### src/rtl/mem_pkg.sv
// Shared definitions for the burst read responder: FSM state type and
// default geometry used when the block is instantiated without overrides.
package mem_pkg;

  typedef enum logic [1:0] {
    IDLE  = 2'd0,
    ACK   = 2'd1,
    ISSUE = 2'd2,
    DRAIN = 2'd3
  } state_t;

  localparam int AN_DEF    = 24;
  localparam int DN_DEF    = 16;
  localparam int BURST_DEF = 8;

endpackage

### src/rtl/mem_burst_resp.sv
// Burst read responder: accepts a start address from a requester, issues
// BURST consecutive memory reads (honouring ram_wait), and forwards each
// returned word one cycle after it arrives. Only one burst is ever in flight;
// a new request is accepted only once every word of the previous burst has
// been handed back.
module mem_burst_resp
  import mem_pkg::*;
#(
  parameter int AN    = AN_DEF,
  parameter int DN    = DN_DEF,
  parameter int BURST = BURST_DEF
) (
  input  logic          clkSYS,
  input  logic          aclr,
  input  logic          request,
  input  logic [AN-1:0] req_addr,
  output logic          req_ack,
  output logic [DN-1:0] mem_data,
  output logic          mem_valid,
  output logic [AN-1:0] ram_addr,
  output logic          ram_rd,
  input  logic          ram_wait,
  input  logic [DN-1:0] ram_rdata,
  input  logic          ram_rvalid,
  output logic          busy,
  output logic          err
);

  // Counters need one extra bit so that the value BURST itself is representable.
  localparam int            CW       = $clog2(BURST) + 1;
  localparam logic [CW-1:0] LAST_IDX = CW'(BURST - 1);
  localparam logic [CW-1:0] BURST_N  = CW'(BURST);

  state_t        state;
  logic [CW-1:0] iss_cnt;
  logic [CW-1:0] ret_cnt;
  logic          rv_ok;

  // A return is legitimate only while reads are outstanding for this burst;
  // anything else is dropped and flagged.
  assign rv_ok = ram_rvalid && ((state == ISSUE) || (state == DRAIN)) && (ret_cnt != BURST_N);

  // Request/issue FSM: latches the start address, pulses req_ack, walks the
  // read address forward on every accepted read, then waits for all returns.
  always_ff @(posedge clkSYS or posedge aclr) begin
    if (aclr) begin
      state    <= IDLE;
      req_ack  <= 1'b0;
      ram_rd   <= 1'b0;
      ram_addr <= '0;
      iss_cnt  <= '0;
      busy     <= 1'b0;
    end else begin
      req_ack <= 1'b0;
      case (state)
        IDLE: begin
          if (request) begin
            ram_addr <= req_addr;
            req_ack  <= 1'b1;
            busy     <= 1'b1;
            state    <= ACK;
          end
        end
        ACK: begin
          iss_cnt <= '0;
          ram_rd  <= 1'b1;
          state   <= ISSUE;
        end
        ISSUE: begin
          // ram_rd is held high for the whole of ISSUE, so a clear ram_wait
          // means the current address was taken this cycle.
          if (!ram_wait) begin
            iss_cnt <= iss_cnt + CW'(1);
            if (iss_cnt == LAST_IDX) begin
              ram_rd <= 1'b0;
              state  <= DRAIN;
            end else begin
              ram_addr <= ram_addr + AN'(1);
            end
          end
        end
        DRAIN: begin
          // ret_cnt reaches BURST in the same cycle the last mem_valid is
          // shown, so busy drops one cycle after that final word.
          if (ret_cnt == BURST_N) begin
            busy  <= 1'b0;
            state <= IDLE;
          end
        end
        default: state <= IDLE;
      endcase
    end
  end

  // Return path: register each legitimate return onto mem_data/mem_valid,
  // count returns for the current burst, and latch err on stray returns.
  always_ff @(posedge clkSYS or posedge aclr) begin
    if (aclr) begin
      mem_valid <= 1'b0;
      mem_data  <= '0;
      ret_cnt   <= '0;
      err       <= 1'b0;
    end else begin
      mem_valid <= rv_ok;
      if (rv_ok) begin
        mem_data <= ram_rdata;
      end
      if (state == IDLE) begin
        ret_cnt <= '0;
      end else if (rv_ok) begin
        ret_cnt <= ret_cnt + CW'(1);
      end
      if (ram_rvalid && !rv_ok) begin
        err <= 1'b1;
      end
    end
  end

endmodule

### config.mk
export PLATFORM = ihp-sg13g2
export DESIGN_NAME = mem_burst_resp
export DESIGN_NICKNAME = d
export VERILOG_FILES = /design/src/rtl/mem_pkg.sv /design/src/rtl/mem_burst_resp.sv
export SDC_FILE = /design/constraint.sdc
export NUM_CORES = 1
export LEC_CHECK = 0
export ABC_AREA = 0
export BUFFER_PORTS_ARGS = -buffer_cell sg13g2_buf_1
export CAP_MARGIN = 30
export CORE_MARGIN = 22
export CORE_UTILIZATION = 40
export DETAILED_ROUTE_END_ITERATION = 6
export MAX_ROUTING_LAYER = Metal4
export PLACE_DENSITY = 0.68
export SYNTH_ARGS = -nofsm -noshare
export SYNTH_HDL_FRONTEND = slang
export SYNTH_SLANG_ARGS = --single-unit
### constraint.sdc
create_clock -name clkSYS -period 1.4 [get_ports clkSYS]
set_clock_uncertainty 0.1 [all_clocks]
set_input_delay 0.21 -clock clkSYS [delete_from_list [all_inputs] [get_ports clkSYS]]
set_output_delay 0.21 -clock clkSYS [all_outputs]
set_load 0.02 [all_outputs]
Word level (Yosys, flattened, before mapping):

Index checks and enable logic that the tools add are counted.

* output and inout port bits: 45
* logic and storage cells: 60
* register bits: 55

* reductions and logical operators: 15
* $add $sub $neg: 3
* muxes and demuxes: 21
* equality and inequality tests: 11

Operators by type and width (number)
* two-way mux 24 bit: 3
* one-hot mux 24 bit (2 select lines): 1
* adder 24 x 1 -> 24 bit, second input constant: 1
* two-way mux 4 bit: 3
* adder 4 x 1 -> 4 bit, second input constant: 2
* two-way mux 2 bit: 4
* one-hot mux 2 bit (4 select lines): 1
* one-hot mux 4 bit (2 select lines): 1
* AND reduction 4 bit: 2
* nonzero test 2 bit: 4
* two-way mux 1 bit: 6
* != test 2 bit, second input constant: 3
* AND reduction 3 bit: 2
* equality test 2 bit, second input constant: 2
* equality test 4 x 3 -> 1 bit, second input constant: 1
* equality test 4 bit, second input constant: 1
* != test 2 x 1 -> 1 bit, second input constant: 2
* != test 4 bit, second input constant: 1
* one-hot mux 1 bit (2 select lines): 2
* logical AND 1 bit: 3
* equality test 2 x 1 -> 1 bit, second input constant: 1
* zero test 2 bit: 1
* AND reduction 2 bit: 1
* zero test 1 bit: 1
* logical OR 1 bit: 1

Logic depth before layout (Yosys ltp):

Gate-level depths: netlist (run 1).

* word-level depth: 6
* mapped depth: 7
* mapped depth without buffers: 5

Worst setup path after synthesis (run 1):

No wires, ideal clock.

* path kind: flip-flop to flip-flop
* start: register ram_addr[2]
* end: register ram_addr[22]
* setup time: 0.134 ns
* slack: -0.057 ns
* cell stages (with the launch flop): 6
* arrival: 1.223 ns
* cell sequence: dfrbpq_1 -> nand4_1 -> nor4_2 -> and4_1 -> nor3_1 -> nor4_2

* longest elaborated chain between the ends: 4

Ends and longest elaborated chain
* from (decl): line mem_burst_resp.sv:20 `output logic [AN-1:0] ram_addr,`
* from (signal assigned): line mem_burst_resp.sv:58 `ram_addr <= req_addr;`
* from (signal assigned): line mem_burst_resp.sv:78 `ram_addr <= ram_addr + AN'(1);`
* adder 24 x 1 -> 24 bit: line mem_burst_resp.sv:78
* two-way mux 24 bit: line mem_burst_resp.sv:74 `if (iss_cnt == LAST_IDX) begin`
* two-way mux 24 bit: line mem_burst_resp.sv:72 `if (!ram_wait) begin`
* one-hot mux 24 bit (2 select lines): line mem_burst_resp.sv:55 `case (state)`

Every way passes these cells. The select of a mux whose other input is x is not followed.
A chain may end at the register's enable or synchronous reset.

Worst setup path in the final report (run 1):

* start: register ram_addr[10]
* end: register ram_addr[14]

The elaborated chain is that of the path after synthesis.

==> metrics, run 1 <==
maximum clock frequency=775 MHz; Final HPWL DP=9640 um; drt total wl=11700 um; Synth Instances=317; number of search-and-repair iterations in the first detailed-routing pass=4; Overall Global Routing Usage=0.0873; sum of buffers and inverters on the critical path=1; end-of-flow core utilization=0.499; DRC marker count from the first detailed-route iteration=99; PD cells=1030 nW/um^2; setup tns final=0 ps; cell type contributing the most total cell area after synthesis=sg13g2_dfrbpq_1; result of the run=finished clean; number of clock sinks=55; via count of the first global-routing pass=2839; RSZ-0062 raised after global routing=no; count of state elements after synthesis=55; number of antenna violations at the first check in global routing=0; commonest cells after routing, fill and taps aside=sg13g2_buf_1, sg13g2_dfrbpq_1, sg13g2_o21ai_1; Period minus WS final=1290 ps; slowest cell delay on critical path=290 ps; net count of the finished layout=501; routability congestion estimate from global placement=0.692; Leakage=438 nW; post-synth net total=362; CTS H-tree depth=3; Port Buffer Count=89; combined area of all synthesized cells=5310 sq um; area growth from synthesis to layout=22.2%; placement row count=30; Placed Cells=445; TritonCTS clock tree=done; cell at the slowest stage of the critical path=sg13g2_or4_2; library cells used by synthesis=30; Seq/Total Area, Yosys=0.507; GRT overflow=0; Design Power=6.69 mW; final-report setup violation count=0; Routed wire per std cell=25.7 um; total DRC errors in the routed layout=0; share of post-route cells with drive strength above 1=0.0769; chip width=159 um; max cap viols=0; class of the most critical hold timing path=input port to flop; Layout Cells excl Fill=455; Cell Chain, Critical Path=nand4_1 -> buf_1 -> or4_2 -> o21ai_1 -> a21oi_1 -> a21oi_1; first-pass GRT wire length=18300 um; CP arrival=1290 ps; Clock Tree Buf Depth=2; Crit Path Category=flop to flop; type of element capturing the critical path=flop; total via count after detailed routing=2700; worst vdd ir=9.49 mV; most common cell after layout, fill and taps aside=sg13g2_buf_1; final count of pins violating max slew=0; critical path launch point type=flop; post-cts gate resize count=0; period utilization=0.922; later-pin clock latency in the skew report=230 ps; Final Hold Violating Endpoints=0; relative slew slack=0.907; worst-path fanout max=4; Post-CTS Setup Repair Bufs=0; Core Area=13000 sq um; via-per-instance ratio=5.93; fraction of synthesized cell area taken by the top area cell type=0.507; crit-path most repeated cell=sg13g2_a21oi_1; slew at the pin closest to its max-slew limit=233 ps; Starting Density=0.408; number of hold buffers added after cts=0; max-fanout violation count=0; TAP cells=0; top-level I/O count=90; Synth area leaders=sg13g2_dfrbpq_1, sg13g2_o21ai_1, sg13g2_mux2_1; Clock Pin Slew Worst Setup and Hold Paths=50 ps; total number of yosys warnings=1; Detail Route Antenna Nets=0; root buffer cell=sg13g2_buf_4; Post-Route Hold Slack=59.7 ps; post-synthesis area per instance=16.8 sq um; family with the most delay on the worst path=simple AND/OR/NAND/NOR gates; Req. time, crit path=1400 ps; Num CTS Buffers=9; largest net degree at the start of global routing=9; Die Area=25400 sq um; Antenna Diode Count=0; die height=159 um
report_power, final:
| part | internal, mW | total [mW] | switching (mW) |
|---|---|---|---|
| Combinational | 1.14 | 2.77 | 1.63 |
| Sequential | 3.04 | 3.36 | 0.322 |
| Clock | 0.239 | 0.556 | 0.316 |
| Total | 4.42 | 6.69 | 2.27 |
cells in the mapped netlist:
master            n
sg13g2_a21o_1     6
sg13g2_nand2b_1   5
sg13g2_a221oi_1   3
sg13g2_and4_1     2
sg13g2_nor2_1    15
sg13g2_nand3_1   17
sg13g2_dfrbpq_1  55
sg13g2_inv_1     18
sg13g2_and3_1     8
sg13g2_or4_1      1
sg13g2_nand3b_1   2
sg13g2_nor4_1     2
sg13g2_and2_1     7
sg13g2_buf_8      1
sg13g2_a21oi_1   22
sg13g2_or2_1      4
sg13g2_nor3_1    11
sg13g2_xor2_1     2
sg13g2_buf_2      2
sg13g2_buf_1     17
sg13g2_nand2_1   17
sg13g2_nor4_2     2
sg13g2_xnor2_1    1
sg13g2_a22oi_1   12
sg13g2_nor2b_1    6
sg13g2_nand2_2    1
sg13g2_mux2_1    21
sg13g2_nand4_1   13
sg13g2_or4_2      1
sg13g2_o21ai_1   43
final cells by class:
type	instances	area, sq um
fillers	764	6520
clock inverters	1	5.44
repair buffers	148	1190
inverters	18	99.8
clock buffers	9	131
multi-input cells	224	2360
flip-flops and latches	55	2700
state kept, by name, indices dropped and copies added, names as in the netlist, 2 cells and up:
signal,count
iss_cnt,4
mem_data,16
ram_addr,24
ret_cnt,4
state,2
path summary, 6_finish.rpt:
| check | start | end | slack, ps | cells past startpoint |
|---|---|---|---|---|
| min in group asynchronous | aclr | mem_data[8] | 120 | 2 |
| worst min register to register | err | err | 200 | 1 |
| worst min-delay path | req_addr[2] | ram_addr[2] | 60 | 3 |
| worst max register to register | ram_addr[10] | ram_addr[14] | 110 | 6 |
| worst max-delay path | ram_addr[10] | ram_addr[14] | 110 | 6 |
| max in group asynchronous | aclr | mem_data[0] | 660 | 4 |
metal layers:
layer / vias up / track usage / routed length, um
Metal5: - / - / 0
Metal4: 0 / 0 / 91
Metal3: 32 / 0.108 / 5800
Metal2: 1208 / 0.147 / 5820
Metal1: 1460 / - / -
through the flow:
stage	setup slack (ps)	instance area [sq um]
final	110	6490
after global routing	0.890	6490
after CTS	84.3	6480
after detailed placement	57.0	6340
after global placement	97.9	6340
after floorplan	6.37	5320
cells by family after synthesis:
family | share of synthesized area
xor gates and xnor gates | 0.00820
and+or+nand+nor | 0.205
buffers and inverters | 0.0495
DFF | 0.507
AOI/OAI and AO/OA | 0.158
muxes | 0.0717
worst min-delay path, cell delays in order:
cell and delay (ps):
sg13g2_buf_1 50, sg13g2_inv_1 30, sg13g2_a221oi_1 60
Note: power is estimated with default switching activity, not from simulation.
==> run 2: changes to the inputs <==
REMOVE_ABC_BUFFERS = 1   (was not set)
==> run 2 against run 1 <==
  * Core utilization is 0.31 points lower
  * Via count rose by 2.3%
  * Sequential share of layout area increased by 0.15 points
  * Largest power group unchanged
  * Setup slack worse by 20 ps
  * Die area did not move
  * Final area decreased by 0.61%
  * Total power shrank 1.4%
  * Final cell count rose by 0.44%
  * Register-to-register slack worse by 20 ps
  * Global-route usage grew 0.17 points
  * Combinational power decreased by 4%
  * Flip-flop and latch count stayed put
==> metrics, run 2 (synthesis gave the netlist of run 1 again) <==
max reg flops=24 (unchanged); Leakage=434 nW (was 438 nW); slew at the pin closest to its max-slew limit=244 ps (was 233 ps); top flop regs=ram_addr x24, mem_data x16 (unchanged); root buffer cell=sg13g2_buf_4 (unchanged); Placed Instance Area=6270 sq um (was 6340 sq um); most common cell after layout, fill and taps aside=sg13g2_buf_1 (unchanged); Die Area=25400 sq um (unchanged); number of clock sinks=55 (unchanged); RSZ-0062 raised after global routing=yes (was no); max-fanout violation count=0 (unchanged); family with the most delay on the worst path=simple AND/OR/NAND/NOR gates (unchanged); max cap viols=0 (unchanged); final-report setup violation count=0 (unchanged); total via count after detailed routing=2762 (was 2700); net count of the finished layout=503 (was 501); DRC marker count from the first detailed-route iteration=150 (was 99); capture instance of the worst register-to-register path=ram_addr[19] (was ram_addr[14]); TritonCTS clock tree=done (unchanged); largest net degree at the start of global routing=9 (unchanged); via count of the first global-routing pass=2849 (was 2839); placement row count=30 (unchanged); slowest cell delay on critical path=200 ps (was 290 ps); FF/Latch Area=2700 sq um (about the same); relative slew slack=0.903 (was 0.907); share of post-route cells with drive strength above 1=0.0788 (was 0.0769); class of the most critical hold timing path=input port to flop (unchanged); PD cells=1020 nW/um^2 (was 1030 nW/um^2); register with the most flip-flops=ram_addr (unchanged); Cell Chain, Critical Path=nand4_1 -> nor4_2 -> buf_4 -> buf_2 -> nand3_1 -> a21o_1 -> a22oi_1 (was nand4_1 -> buf_1 -> or4_2 -> o21ai_1 -> a21oi_1 -> a21oi_1); total DRC errors in the routed layout=0 (unchanged); multi-input gate area in the final layout=2360 sq um (unchanged); number of hold buffers added after cts=0 (unchanged); worst-path fanout max=7 (was 4); critical path launch point type=flop (unchanged); Core Area=13000 sq um (unchanged); number of search-and-repair iterations in the first detailed-routing pass=4 (unchanged); Metal4 wire len=238 um (was 91 um); number of antenna violations at the first check in global routing=0 (unchanged); wire length on Metal2=6510 um (was 5820 um); drt total wl=11900 um (was 11700 um); routed wl Metal3=5190 um (was 5800 um); Detail Route Antenna Nets=0 (unchanged); Crit Path Category=flop to flop (unchanged); layout filler cell count=793 (was 764); first-pass GRT wire length=18600 um (was 18300 um); type of element capturing the critical path=flop (unchanged); Worst R2R Setup Slack=90 ps (was 110 ps); cell at the slowest stage of the critical path=sg13g2_nand4_1 (was sg13g2_or4_2); TAP cells=0 (unchanged); final count of pins violating max slew=0 (unchanged); maximum clock frequency=763 MHz (was 775 MHz); die height=159 um (unchanged); Final Hold Violating Endpoints=0 (unchanged); Final Instance Area=6450 sq um (was 6490 sq um); later-pin clock latency in the skew report=240 ps (was 230 ps); Req. time, crit path=1410 ps (was 1400 ps); Clock Pin Slew Worst Setup and Hold Paths=50 ps (about the same); setup tns final=0 ps (unchanged); endpoint of the worst hold path=mem_data[0] (was ram_addr[2]); Hold Path Cell Cnt=2 (was 3); Hold Startpoint=ram_rdata[0] (was req_addr[2]); Overall Global Routing Usage=0.0889 (was 0.0873); Period minus WS final=1310 ps (was 1290 ps); via-per-instance ratio=6.04 (was 5.93); worst vdd ir=9.39 mV (was 9.49 mV); startpoint of the lowest-slack register-to-register path=ram_addr[10] (unchanged); number of cells traversed by the worst register-to-register path=7 (was 6); commonest cells after routing, fill and taps aside=sg13g2_buf_1, sg13g2_dfrbpq_1, sg13g2_o21ai_1 (unchanged); Clock Tree Buf Depth=2 (unchanged); GRT overflow=0 (unchanged); Num CTS Buffers=9 (unchanged); Routed wire per std cell=26.1 um (was 25.7 um); chip width=159 um (unchanged); Design Power=6.59 mW (was 6.69 mW); sum of buffers and inverters on the critical path=2 (was 1); Port Buffer Count=89 (unchanged); Final HPWL DP=9600 um (was 9640 um); CTS H-tree depth=3 (unchanged); Starting Density=0.408 (unchanged); result of the run=finished clean (unchanged); Antenna Diode Count=0 (unchanged); routability congestion estimate from global placement=0.657 (was 0.692); period utilization=0.936 (was 0.922); CP arrival=1320 ps (was 1290 ps); top-level I/O count=90 (unchanged); area growth from synthesis to layout=21.4% (was 22.2%)
[run 2: cell count changes in the layout (fill, tap and decap cells not counted), sizes merged]
cell,previous run,this run
buf,157,159
[run 2: cell type report]
| type | count | area share |
|---|---|---|
| multi-input combinational | 224 | 0.366 |
| clock inverter | 1 | 0.000844 |
| clock buffer | 9 | 0.0202 |
| sequential | 55 | 0.418 |
| timing repair buffer | 150 | 0.180 |
| inverter | 18 | 0.0152 |
[run 2: worst reg2reg max path, stage by stage (launching register included)]
cell,delay [ps]
sg13g2_dfrbpq_1,190
sg13g2_nand4_1,200
sg13g2_nor4_2,160
sg13g2_buf_4,150
sg13g2_buf_2,90
sg13g2_nand3_1,70
sg13g2_a21o_1,130
sg13g2_a22oi_1,80
[run 2: what timing repair did]
item / CTS / global route
setup endpoints to repair: 2 / 17
setup buffers: 0 / 4
hold endpoints to repair: 0 / 0
cloned: 0 / 0
resized for setup: 0 / 7
pin swaps: 1 / 3
[run 2: how the worst max path moves through the flow]
| stage | startpoint | depth (start not counted) | slack, ps | end |
|---|---|---|---|---|
| global route | ram_addr[10] | 7 | -0.09 | ram_addr[19] |
| global placement | ram_addr[10] | 6 | 30 | ram_addr[19] |
| finish | ram_addr[10] | 7 | 90 | ram_addr[19] |
| detailed placement | ram_addr[10] | 5 | 20 | ram_addr[21] |
| floorplan | state[1] | 5 | -1160 | ram_addr[2] |
| CTS | ram_addr[10] | 6 | 20 | ram_addr[19] |
[run 2: per-layer routing]
layer	global-route usage	share of wire	vias up
Metal5	-	0	-
Metal4	0	0.020	0
Metal3	0.0994	0.43	44
Metal1	-	-	1462
Metal2	0.164	0.55	1256
[run 2: power by group]
group | internal, mW | switching (mW) | total [mW]
Sequential | 3.03 | 0.328 | 3.36
Clock | 0.239 | 0.325 | 0.565
Combinational | 1.05 | 1.62 | 2.67
[run 2: through the flow]
step	std cells	setup slack (ps)	hold WS [ps]	utilization
3_5_place_dp	443	19.3	197	0.482
2_1_floorplan	297	-1160	183	-
5_1_grt	457	-0.0870	22.5	0.496
3_3_place_gp	443	31.8	172	0.482
6_report	457	89.6	58.2	0.496
4_1_cts	453	22.4	47.4	0.492
==> run 3: changes to the inputs <==
PLACE_DENSITY = 0.65   (was 0.68)
clock period = 1.6 ns   (was 1.4 ns; I/O delays follow)
==> run 3 against run 2 <==
  * Hold slack improved by 25 ps
  * Flip-flop and latch count is the same
  * Via count down 2.1%
  * First-iteration DRC count fell by 6.0%
  * Critical endpoint is now ram_addr[14]
  * Largest cell class unchanged
  * Highest routed layer unchanged
==> metrics, run 3 (synthesis gave the netlist of run 1 again) <==
Num CTS Buffers=9 (unchanged); maximum clock frequency=704 MHz (was 763 MHz); top flop regs=ram_addr x24, mem_data x16 (unchanged); area growth from synthesis to layout=19.4% (was 21.4%); Clock Pin Slew Worst Setup and Hold Paths=50 ps (about the same); GRT overflow=0 (unchanged); wire length on Metal2=6740 um (was 6510 um); final-report setup violation count=0 (unchanged); Detail Route Antenna Nets=0 (unchanged); period utilization=0.888 (was 0.936); most common cell after layout, fill and taps aside=sg13g2_buf_1 (unchanged); launch point of the critical path=state[1] (was ram_addr[10]); PD cells=903 nW/um^2 (was 1020 nW/um^2); via-per-instance ratio=6.09 (was 6.04); DP Worst Slack=76.7 ps (was 19.3 ps); routability congestion estimate from global placement=0.650 (was 0.657); drt total wl=11700 um (was 11900 um); final count of pins violating max slew=0 (unchanged); FF/Latch Area=2690 sq um (was 2700 sq um); slowest cell delay on critical path=300 ps (was 200 ps); family with the most delay on the worst path=compound AO/OA/AOI/OAI gates (was simple AND/OR/NAND/NOR gates); class of the most critical hold timing path=input port to flop (unchanged); Crit Path Category=flop to flop (unchanged); chip width=159 um (unchanged); number of hold buffers added after cts=0 (unchanged); slew at the pin closest to its max-slew limit=358 ps (was 244 ps); number of cells traversed by the worst register-to-register path=6 (was 7); Final HPWL DP=9490 um (was 9600 um); setup tns final=0 ps (unchanged); number of clock sinks=55 (unchanged); later-pin clock latency in the skew report=240 ps (about the same); Antenna Diode Count=0 (unchanged); net count of the finished layout=490 (was 503); Placed Instance Area=6190 sq um (was 6270 sq um); Starting Density=0.408 (unchanged); Die Area=25400 sq um (unchanged); result of the run=finished clean (unchanged); Metal4 wire len=178 um (was 238 um); placement row count=30 (unchanged); register with the most flip-flops=ram_addr (unchanged); Hold Path Cell Cnt=3 (was 2); Stages on worst setup path=6 (was 7); Core Area=13000 sq um (unchanged); startpoint of the lowest-slack register-to-register path=state[1] (was ram_addr[10]); RSZ-0062 raised after global routing=no (was yes); Post-Route Hold Slack=83.2 ps (was 58.2 ps); max reg flops=24 (unchanged); Clock Tree Buf Depth=2 (unchanged); TAP cells=0 (unchanged); relative slew slack=0.857 (was 0.903); first-pass GRT wire length=18100 um (was 18600 um); total via count after detailed routing=2703 (was 2762); routed wl Metal3=4800 um (was 5190 um); commonest cells after routing, fill and taps aside=sg13g2_buf_1, sg13g2_dfrbpq_1, sg13g2_o21ai_1 (unchanged); cell at the slowest stage of the critical path=sg13g2_a221oi_1 (was sg13g2_nand4_1); Overall Global Routing Usage=0.0867 (was 0.0889); CTS H-tree depth=3 (unchanged); layout filler cell count=806 (was 793); Design Power=5.73 mW (was 6.59 mW); Leakage=438 nW (was 434 nW); max-fanout violation count=0 (unchanged); CP arrival=1440 ps (was 1320 ps); multi-input gate area in the final layout=2360 sq um (about the same); Port Buffer Count=89 (unchanged); Req. time, crit path=1620 ps (was 1410 ps); number of search-and-repair iterations in the first detailed-routing pass=4 (unchanged); via count of the first global-routing pass=2742 (was 2849); root buffer cell=sg13g2_buf_4 (unchanged); share of post-route cells with drive strength above 1=0.0563 (was 0.0788); critical path launch point type=flop (unchanged); top-level I/O count=90 (unchanged); total DRC errors in the routed layout=0 (unchanged); Final Hold Violating Endpoints=0 (unchanged); TritonCTS clock tree=done (unchanged); die height=159 um (unchanged); Cell Chain, Critical Path=nand2b_1 -> a221oi_1 -> buf_2 -> buf_1 -> a21oi_1 -> a21oi_1 (was nand4_1 -> nor4_2 -> buf_4 -> buf_2 -> nand3_1 -> a21o_1 -> a22oi_1); Routed wire per std cell=26.4 um (was 26.1 um); sum of buffers and inverters on the critical path=2 (unchanged); Hold Startpoint=req_addr[2] (was ram_rdata[0]); crit-path most repeated cell=sg13g2_a21oi_1; type of element capturing the critical path=flop (unchanged); Final Instance Area=6340 sq um (was 6450 sq um); crit path setup slack, layout=179 ps (was 89.6 ps); worst vdd ir=12.4 mV (was 9.39 mV); max cap viols=0 (unchanged); largest net degree at the start of global routing=9 (unchanged); Period minus WS final=1420 ps (was 1310 ps); DRC marker count from the first detailed-route iteration=141 (was 150); number of antenna violations at the first check in global routing=0 (unchanged); worst-path fanout max=8 (was 7)
==> run 3: worst paths after layout <==
| check | to | slack (ps) |
|---|---|---|
| min in group asynchronous | mem_data[2] | 230 |
| max in group asynchronous | ram_addr[3] | 840 |
| min | ram_addr[2] | 80 |
| min reg2reg | err | 190 |
| max | ram_addr[14] | 180 |
| max reg2reg | ram_addr[14] | 180 |
==> run 3: layer usage <==
| layer | share of wire | global-route usage | vias to the layer above |
|---|---|---|---|
| Metal4 | 0.015 | 0.00107 | 0 |
| Metal5 | 0 | - | - |
| Metal3 | 0.41 | 0.0908 | 38 |
| Metal2 | 0.57 | 0.167 | 1227 |
| Metal1 | - | - | 1438 |
==> run 3: worst reg2reg max path: stages (launching register included) <==
cell,delay [ps]
sg13g2_dfrbpq_1,260
sg13g2_nand2b_1,120
sg13g2_a221oi_1,300
sg13g2_buf_2,180
sg13g2_buf_1,170
sg13g2_a21oi_1,100
sg13g2_a21oi_1,80
==> run 3: repair_timing <==
item / in CTS / in global routing
setup endpoints to repair: 0 / 7
gates resized for setup: 0 / 0
setup buffers: 0 / 2
==> run 3: area by class of cell <==
type	count	area share
Clock inverter	1	0.000858
Multi-Input combinational cell	224	0.371
Inverter	18	0.0154
Sequential cell	55	0.425
Clock buffer	9	0.0206
Timing Repair Buffer	137	0.167
==> run 3: power by group <==
| group | internal (mW) | switching (mW) |
|---|---|---|
| clock network | 0.210 | 0.290 |
| logic | 0.896 | 1.35 |
| registers | 2.65 | 0.334 |
| total | 3.76 | 1.97 |
==> run 3: metrics by stage <==
stage	cells	utilization
CTS	442	0.486
global placement	432	0.476
detailed placement	432	0.476
floorplan	297	-
global route	444	0.488
finish	444	0.488
